`src/rtl/chacha20_xor_stream.sv`:
```
// chacha20_xor_stream: keystream consumer for the chacha20 block core.
// Requests keystream blocks, XORs them into a 32-bit valid/ready stream and
// owns the 64-bit block counter.
// Optional feature macro: CHACHA20_XOR_PREFETCH_EN (double-buffered keystream).
module chacha20_xor_stream (
   input  logic         clock,
   input  logic         reset,
   input  logic         load,
   input  logic [255:0] key,
   input  logic [63:0]  nonce,
   input  logic [63:0]  counter_init,
   input  logic         s_valid,
   output logic         s_ready,
   input  logic [31:0]  s_data,
   input  logic         s_last,
   output logic         m_valid,
   input  logic         m_ready,
   output logic [31:0]  m_data,
   output logic         m_last,
   output logic         core_start,
   output logic [255:0] core_key,
   output logic [63:0]  core_nonce,
   output logic [63:0]  core_index,
   input  logic         core_done,
   input  logic [511:0] core_out,
   output logic         busy,
   output logic         ctr_wrap
);

   typedef enum logic [2:0] {ST_IDLE, ST_REQ, ST_WAIT, ST_RUN, ST_FLUSH} state_e;

   // core expects the block counter little-endian byte order
   function automatic logic [63:0] bswap64(input logic [63:0] v);
      logic [63:0] r;
      for (int i = 0; i < 8; i++) r[8*i +: 8] = v[56-8*i +: 8];
      return r;
   endfunction

   state_e             state_q, state_d;
   logic [255:0]       key_q, key_d;
   logic [63:0]        nonce_q, nonce_d;
   logic [63:0]        ctr_q, ctr_d;
   logic [15:0][31:0]  buf_q, buf_d;      // buf_q[15] is keystream word 0
   logic [3:0]         ptr_q, ptr_d;
   logic               m_valid_q, m_valid_d;
   logic [31:0]        m_data_q, m_data_d;
   logic               m_last_q, m_last_d;
   logic               ctr_wrap_q, ctr_wrap_d;
   logic [255:0]       core_key_q, core_key_d;
   logic [63:0]        core_nonce_q, core_nonce_d;
   logic [63:0]        core_index_q, core_index_d;
   logic               in_xfer;
   logic [31:0]        ks_word;
   logic [63:0]        ctr_inc;

`ifdef CHACHA20_XOR_PREFETCH_EN
   logic [15:0][31:0]  spare_q, spare_d;
   logic               spare_vld_q, spare_vld_d;
   logic               pf_pend_q, pf_pend_d;    // prefetch request in flight
   logic               pf_start_q, pf_start_d;
   logic               pf_arrive;

   assign pf_arrive  = pf_pend_q && core_done;
   assign core_start = (state_q == ST_REQ) || pf_start_q;
`else
   assign core_start = (state_q == ST_REQ);
`endif

   // load always wins over an input word in the same cycle
   assign s_ready    = (state_q == ST_RUN) && (!m_valid_q || m_ready) && !load;
   assign in_xfer    = s_valid && s_ready;
   assign ks_word    = buf_q[4'd15 - ptr_q];
   assign ctr_inc    = ctr_q + 64'd1;
   assign busy       = (state_q != ST_IDLE);
   assign m_valid    = m_valid_q;
   assign m_data     = m_data_q;
   assign m_last     = m_last_q;
   assign ctr_wrap   = ctr_wrap_q;
   assign core_key   = core_key_q;
   assign core_nonce = core_nonce_q;
   assign core_index = core_index_q;

   // next-state, counter and keystream buffer control
   always_comb begin
      state_d      = state_q;
      key_d        = key_q;
      nonce_d      = nonce_q;
      ctr_d        = ctr_q;
      buf_d        = buf_q;
      ptr_d        = ptr_q;
      ctr_wrap_d   = ctr_wrap_q;
      core_key_d   = core_key_q;
      core_nonce_d = core_nonce_q;
      core_index_d = core_index_q;
`ifdef CHACHA20_XOR_PREFETCH_EN
      spare_d      = spare_q;
      spare_vld_d  = spare_vld_q;
      pf_pend_d    = pf_pend_q;
      pf_start_d   = 1'b0;
      // an arriving prefetch is either used below or dropped
      if (pf_arrive) pf_pend_d = 1'b0;
`endif

      if (load) begin
         key_d   = key;
         nonce_d = nonce;
         ctr_d   = counter_init;
         ptr_d   = '0;
         buf_d   = '0;
`ifdef CHACHA20_XOR_PREFETCH_EN
         spare_vld_d = 1'b0;
`endif
      end

      case (state_q)
         ST_IDLE: begin
            if (load) begin
               state_d = ST_REQ;
`ifdef CHACHA20_XOR_PREFETCH_EN
               // a prefetch abandoned by s_last may still be in the core
               if (pf_pend_q && !core_done) state_d = ST_FLUSH;
`endif
            end
         end
         ST_REQ: begin
            if (!load) state_d = ST_WAIT;
         end
         ST_WAIT: begin
            if (load) begin
               state_d = ST_FLUSH;
            end else if (core_done) begin
               buf_d   = core_out;
               ptr_d   = '0;
               state_d = ST_RUN;
`ifdef CHACHA20_XOR_PREFETCH_EN
               pf_start_d = 1'b1;
               pf_pend_d  = 1'b1;
`endif
            end
         end
         ST_RUN: begin
            if (load) begin
               state_d = ST_REQ;
`ifdef CHACHA20_XOR_PREFETCH_EN
               if (pf_pend_q && !core_done) state_d = ST_FLUSH;
`endif
            end else begin
`ifdef CHACHA20_XOR_PREFETCH_EN
               if (pf_arrive) begin
                  spare_d     = core_out;
                  spare_vld_d = 1'b1;
               end
`endif
               if (in_xfer) begin
                  ptr_d = ptr_q + 4'd1;
                  if (s_last) begin
                     state_d = ST_IDLE;
                  end else if (ptr_q == 4'd15) begin
                     ctr_d = ctr_inc;
                     if (ctr_inc == 64'd0) ctr_wrap_d = 1'b1;
`ifdef CHACHA20_XOR_PREFETCH_EN
                     if (spare_vld_q || pf_arrive) begin
                        buf_d       = spare_vld_q ? spare_q : core_out;
                        spare_vld_d = 1'b0;
                        pf_start_d  = 1'b1;
                        pf_pend_d   = 1'b1;
                     end else if (pf_pend_q) begin
                        // the in-flight prefetch is exactly the next block
                        state_d = ST_WAIT;
                     end else begin
                        state_d = ST_REQ;
                     end
`else
                     state_d = ST_REQ;
`endif
                  end
               end
            end
         end
         ST_FLUSH: begin
            if (!load && core_done) state_d = ST_REQ;
         end
         default: state_d = ST_IDLE;
      endcase

      // request fields only change when a new request is about to go out
      if (state_d == ST_REQ) begin
         core_key_d   = key_d;
         core_nonce_d = nonce_d;
         core_index_d = bswap64(ctr_d);
      end
`ifdef CHACHA20_XOR_PREFETCH_EN
      else if (pf_start_d) begin
         core_key_d   = key_q;
         core_nonce_d = nonce_q;
         core_index_d = bswap64(ctr_d + 64'd1);
      end
`endif
   end

   // registered output word: XOR on input transfer, hold while stalled
   always_comb begin
      m_valid_d = m_valid_q;
      m_data_d  = m_data_q;
      m_last_d  = m_last_q;
      if (load) begin
         m_valid_d = 1'b0;
      end else if (in_xfer) begin
         m_data_d  = s_data ^ ks_word;
         m_last_d  = s_last;
         m_valid_d = 1'b1;
      end else if (m_valid_q && m_ready) begin
         m_valid_d = 1'b0;
      end
   end

   // state registers
   always_ff @(posedge clock) begin
      if (reset) begin
         state_q      <= ST_IDLE;
         key_q        <= '0;
         nonce_q      <= '0;
         ctr_q        <= '0;
         buf_q        <= '0;
         ptr_q        <= '0;
         m_valid_q    <= 1'b0;
         m_data_q     <= '0;
         m_last_q     <= 1'b0;
         ctr_wrap_q   <= 1'b0;
         core_key_q   <= '0;
         core_nonce_q <= '0;
         core_index_q <= '0;
`ifdef CHACHA20_XOR_PREFETCH_EN
         spare_q      <= '0;
         spare_vld_q  <= 1'b0;
         pf_pend_q    <= 1'b0;
         pf_start_q   <= 1'b0;
`endif
      end else begin
         state_q      <= state_d;
         key_q        <= key_d;
         nonce_q      <= nonce_d;
         ctr_q        <= ctr_d;
         buf_q        <= buf_d;
         ptr_q        <= ptr_d;
         m_valid_q    <= m_valid_d;
         m_data_q     <= m_data_d;
         m_last_q     <= m_last_d;
         ctr_wrap_q   <= ctr_wrap_d;
         core_key_q   <= core_key_d;
         core_nonce_q <= core_nonce_d;
         core_index_q <= core_index_d;
`ifdef CHACHA20_XOR_PREFETCH_EN
         spare_q      <= spare_d;
         spare_vld_q  <= spare_vld_d;
         pf_pend_q    <= pf_pend_d;
         pf_start_q   <= pf_start_d;
`endif
      end
   end

endmodule

```
`config.mk`:
```
export PLATFORM = asap7
export DESIGN_NAME = chacha20_xor_stream
export DESIGN_NICKNAME = d
export VERILOG_FILES = /design/src/rtl/chacha20_xor_stream.sv
export SDC_FILE = /design/constraint.sdc
export NUM_CORES = 2
export LEC_CHECK = 0
export ABC_AREA = 1
export BUFFER_PORTS_ARGS = -buffer_cell BUFx4_ASAP7_75t_R
export CAP_MARGIN = 15
export CORE_ASPECT_RATIO = 0.9
export CORE_MARGIN = 1
export CORE_UTILIZATION = 32
export CORNER = TC
export CTS_CLUSTER_SIZE = 8
export DETAILED_ROUTE_END_ITERATION = 7
export PLACE_DENSITY = 0.57
export SLEW_MARGIN = 20
export SYNTH_ARGS = -nofsm -noshare
export SYNTH_HDL_FRONTEND = slang
export SYNTH_SLANG_ARGS = --single-unit
```
`constraint.sdc`:
```
# times in ps, capacitances in fF
create_clock -name clock -period 510 [get_ports clock]
set_clock_uncertainty 20 [all_clocks]
set_input_delay 153 -clock clock [delete_from_list [all_inputs] [get_ports clock]]
set_output_delay 153 -clock clock [all_outputs]
set_load 3 [all_outputs]
```
; After elaboration in Yosys (flattened, before gate mapping)
; Index checks and enable logic that the tools add are counted.
[word_totals]
input_bits = 935
register_bits = 1322
out_inout_bits = 422
word_cells = 88
[op_classes]
bitwise_logic = 3
n_lt_le_gt_ge = 1
muxes = 32
n_addsub = 3
n_eq_ne = 6
n_reduce_logical = 15
[ops]
columns = cell, count
row1 = $mux W512, 4
row2 = $mux W64, 7
row3 = $mux W256, 1
row4 = $bmux W32 S4, 1
row5 = $add A64 B1 Y64 const B, 1
row6 = $logic_not A64 Y1, 1
row7 = $mux W32, 1
row8 = $xor A32 B32 Y32, 1
row9 = $mux W3, 9
row10 = $mux W4, 5
row11 = $pmux W3 S5, 1
row12 = $pmux W4 S2, 1
row13 = $eq A3 B1 Y1 const B, 2
row14 = $eq A3 B2 Y1 const B, 2
row15 = $reduce_and A6 Y1, 1
row16 = $logic_and A1 B1 Y1, 5
row17 = $lt A4 B5 Y1 const B, 1
row18 = $add A4 B1 Y4 const B, 1
row19 = $eq A4 B4 Y1 const B, 1
row20 = $sub A4 B4 Y4 const A, 1
row21 = $eq A3 B3 Y1 const B, 1
row22 = $logic_not A3 Y1, 1
row23 = $reduce_bool A3 Y1, 1
row24 = $logic_not A1 Y1, 2
row25 = other kinds (6), 8

; Logic depth before layout (Yosys ltp)
[logic_depth]
word_depth = 9
mapped_depth = 16
depth_no_buf = 15

; Worst setup path before layout
; No wires, ideal clock.
[synth_timing]
path_kind = input-to-reg
from = input load
to = register core_key_q[65] (netlist: core_key[65])
path_buffers = 3
arrival_ps = 443.7
stages = 12
setup_slack_ps = 25.1
setup_time_ps = 21.2
cell_sequence = BUFx3 > NOR2x1 > NAND3x1 > INVx2 > NAND2x1 > NAND2x1 > OA211x2 > AOI21x1 > INVx2 > BUFx3 > BUFx2 > AOI21x1
[synth_via]
elab_chain_len = 7
elab_cells_between_ends = 13
[synth_rtl]
columns = element, line_no
row1 = from (decl), 8  ; input logic load,
row2 = $logic_not A1 Y1, "70, 181"
row3 = $logic_and A1 B1 Y1, 70  ; assign s_ready = (state_q == ST_RUN) && (!m_valid_q || m_ready) && !load;
row4 = $logic_and A1 B1 Y1, 71  ; assign in_xfer = s_valid && s_ready;
row5 = $mux W3, 154  ; if (in_xfer) begin
row6 = $mux W3, 142  ; if (load) begin
row7 = $pmux W3 S5, 115  ; case (state_q)
row8 = $eq A3 B1 Y1, 187  ; if (state_d == ST_REQ) begin
row9 = to (signal assigned), 250  ; core_key_q <= core_key_d;
row10 = to (decl), 49  ; logic [255:0] core_key_q, core_key_d;
; Parallel ways exist; a longest one is shown, timed or not.
; A chain may end at the register's enable or synchronous reset.

; Worst setup path after layout
[layout_timing]
from = register state_q[1]
to = output s_ready
[layout_via]
elab_chain_len = 3
[layout_rtl]
columns = element, line_no
row1 = from (decl), 39  ; state_e state_q, state_d;
row2 = from (signal assigned), 240  ; state_q <= state_d;
row3 = $eq A3 B2 Y1, 70
row4 = $logic_and A1 B1 Y1 (2 in a row), 70
row5 = to (decl), 13  ; output logic s_ready,
; Every way passes these cells.

==> summary.txt <==
Outcome
  • Status: completed

Timing
  • Hold Violations, Final: 0
  • Slew Limit Fails: 0
  • Worst-margin pin slew: about 270 ps
  • Final setup violation count: 0
  • RSZ-0062 raised after global routing: false
  • Slew margin rel.: between 15 and 20%
  • Max Fclk: 2100 MHz
  • Hold slack: ~32 ps
  • Min Tclk post-route: around 480 ps
  • Final period util: a little over 90%

Yosys
  • Yosys top cell area share: between 40 and 50%
  • Cell variety after synth: 30
  • Async set or reset register ratio after synthesis: 0%
  • Largest area contributor in the netlist: DFFHQNx1
  • Syn nets: between 7k and 8k
  • Yosys Warn Count: 1
  • Synthesized cell area: about 860 um^2
  • Synth area leaders: DFFHQNx1 45%, AO21x1 12%, NOR2x1 8.8%
  • Dominant synthesized flop cell: DFFHQNx1
  • Top-count cell post-synth: DFFHQNx1
  • Synthesized area per cell: roughly 0.13 um^2
  • Fraction of the yosys area taken by sequential cells: around 45%
  • Synth cell count leaders: 1322 x DFFHQNx1, 1196 x AO21x1, 870 x NOR2x1
  • Yosys reg bits: between 1k and 1.5k
  • Post-Synthesis Cells: around 6.7k

Cells and area
  • Design area: between 0.001 and 0.0015 mm^2
  • Share of layout cells above drive strength 1: 35.1%
  • Ant diodes: 0
  • Finished Layout Cells: between 8k and 9k
  • FF+latch area: ~390 um^2
  • Final core occ: 41.5%
  • FILL cells: roughly 13k
  • Synthesis-to-layout area growth: 29.3%
  • Multi-input logic area: 414 um^2
  • Final nets: approximately 9k

Global routing
  • Vias in the first global route: a little over 60k
  • First-pass GRT wire length: 42.9 mm
  • Remaining Overflow, GRT: 0
  • Largest net degree at the start of global routing: 114
  • Gr usage total: roughly 13%

Floorplan
  • Initial Util: roughly a third
  • Die height: 51.3 um
  • DIE WIDTH: 56.8 um
  • Die Area: 0.00291 mm^2
  • Core Area: 0.00269 mm^2
  • Cell row count: between 150 and 200
  • IO Count: between 1k and 1.5k

Clock tree
  • Clk pin slew, worst setup/hold paths: around 11 ps
  • CTS max path bufs: 4
  • Root buffer cell: BUFx16f
  • CTS tree: built
  • Num CTS Buffers: about 190
  • TritonCTS sink count: around 1.3k
  • Insertion delay to the later sink of the worst-skew pair: 133 ps
  • Hold-fix buffers, CTS: 0
  • H-Tree Depth: 4

Detailed routing
  • Iter 0 DRT Violations: around 1.5k
  • Vias per cell: approximately 7.8
  • Total wire length: ~32 mm
  • Total number of vias: around 69k
  • Drt drc: 0
  • WL M4: about 4.3 mm
  • Initial DRT Pass Iterations: 5
  • M2 Wirelength: approximately 12 mm
  • Routed Antenna Nets: 0
  • WL M3: between 10 and 15 mm
  • Wire length per cell: around 3.6 um

Worst setup path
  • Max stage delay cell, worst path: DFFHQNx1
  • Startpoint types: flip-flop
  • CP endpoint kind: output port
  • Slowest Stage Delay on Critical Path: between 60 and 70 ps
  • Max FO, Critical Path: 4
  • Critical Path RT: approximately 340 ps
  • Crit path cell chain: INVx1 -> AND3x2 -> AND2x2 -> BUFx4
  • Worst Path Arrival: between 300 and 400 ps
  • Critical path class: reg2out

Placed design
  • Dpl cells: roughly 8.6k
  • Number of I/O port buffers: 1356
  • Dpl cell area: 0.00103 mm^2
  • Hpwl dp: 24.6 mm
  • Gpl congestion: 0.617

Power and ir drop
  • Total power draw: slightly below 0.01 W
  • Clock Power Share: 51.5%
  • Pint: approximately 0.0076 W
  • P_leak: 1090 nW
  • Reg power frac: 34.9%
  • VDD IR max: approximately 4600 uV
  • Combinational share of power: roughly 14%
  • Sw power: approximately 0.0022 W
  • Pwr/cell area: ~9000 mW/mm^2
  • Switching Share: 22.1%

Flow run
  • Max-cap viol count: 0

Min path
  • Min-Delay Path Class: in2reg
cell type report:
class / instances / share of cell area [%]
Clock buffer: 200 / 7.36
Clock inverter: 8 / 0.168
Tap cell: 548 / 1.43
Multi-Input combinational cell: 4291 / 37.1
Inverter: 540 / 2.15
Timing Repair Buffer: 1890 / 17.3
Sequential cell: 1322 / 34.5
cell usage in the layout, fill, tap and decap left out, types with 14 or more instances in the layout:
cell type and instances:
BUFx4 1355, DFFHQNx1 1319, AO21x1 1196, NOR2x1 870
NAND2x1 626, INVx1 529, OA211x2 461, AOI21x1 449
BUFx3 422, OA21x2 184, BUFx24 176, AND3x1 155
BUFx6f 96, OR3x1 86, AND2x2 74, OAI21x1 65
XOR2x2 44, AO32x1 22, BUFx16f 17, NAND3x1 14
BUFx10 14
power groups by stage:
stage,Sequential (W),Clock [W],Combinational (W)
final,0.00342,0.00506,0.00134
after global routing,0.00343,0.00521,0.00139
after CTS,0.00342,0.00509,0.00134
after detailed placement,0.00350,0,0.00133
after global placement,0.00349,0,0.00133
after floorplan,0.00348,0,0.000727
what timing repair did:
item / 4_1_cts / 5_1_grt
gates resized for setup: 0 / 0
setup buffers: 1 / 0
setup endpoints to repair: 1 / 0
layer usage:
| metal | up-vias | GRT usage, % | share of wire (%) |
|---|---|---|---|
| M4 | 1055 | 6.16 | 13 |
| M6 | 2 | 0.00211 | 0.0032 |
| M7 | - | 0 | 0.013 |
| M2 | 37800 | 28.2 | 37 |
| M3 | 4786 | 23.4 | 44 |
| M1 | 25300 | - | - |
| M5 | 8 | 3.76 | 5.2 |
path summary, 6_finish.rpt:
| check | slack [ps] | start | endpoint | depth (start not counted) |
|---|---|---|---|---|
| min | 32 | core_out[242] | buf_q[242] | 3 |
| min reg2reg | 32 | buf_q[353] | buf_q[353] | 1 |
| max reg2reg | 46 | ptr_q[0] | m_data[7] | 7 |
| max | 33 | state_q[1] | s_ready | 4 |
cell families (layout without fill, tap and decap cells):
kind of cell    after synthesis  in the layout  share of synthesized area (%)
flops                      1322           1322                           44.6
xor+xnor                     55             55                           1.02
simple gates               1843           1843                           18.9
compound gates             2393           2393                           28.0
buf+inv                    1093           2638                           7.47
state kept, by name (all words and copies together) (netlist names), 3 cells and up:
name	cells
ptr_q	4
state_q	3
core_index	64
key_q	256
buf_q	512
ctr_q	64
core_key	256
m_data	32
nonce_q	64
core_nonce	64
worst max-delay path, delay by kind of cell, from the launching register on:
kind	cells	cell delay, ps
flip-flops	1	62
AND/OR/NAND/NOR	2	68
buffers and inverters	2	50
per-stage QoR:
| stage | TNS (ps) | worst slack, ps |
|---|---|---|
| after detailed placement | -19492 | -60.6 |
| after floorplan | 0 | 25.1 |
| final | 0 | 33.2 |
| after CTS | 0 | 1.85 |
| after global routing | 0 | 8.04 |
| after global placement | -19536 | -60.0 |
Power figures use the tool's default switching activity.
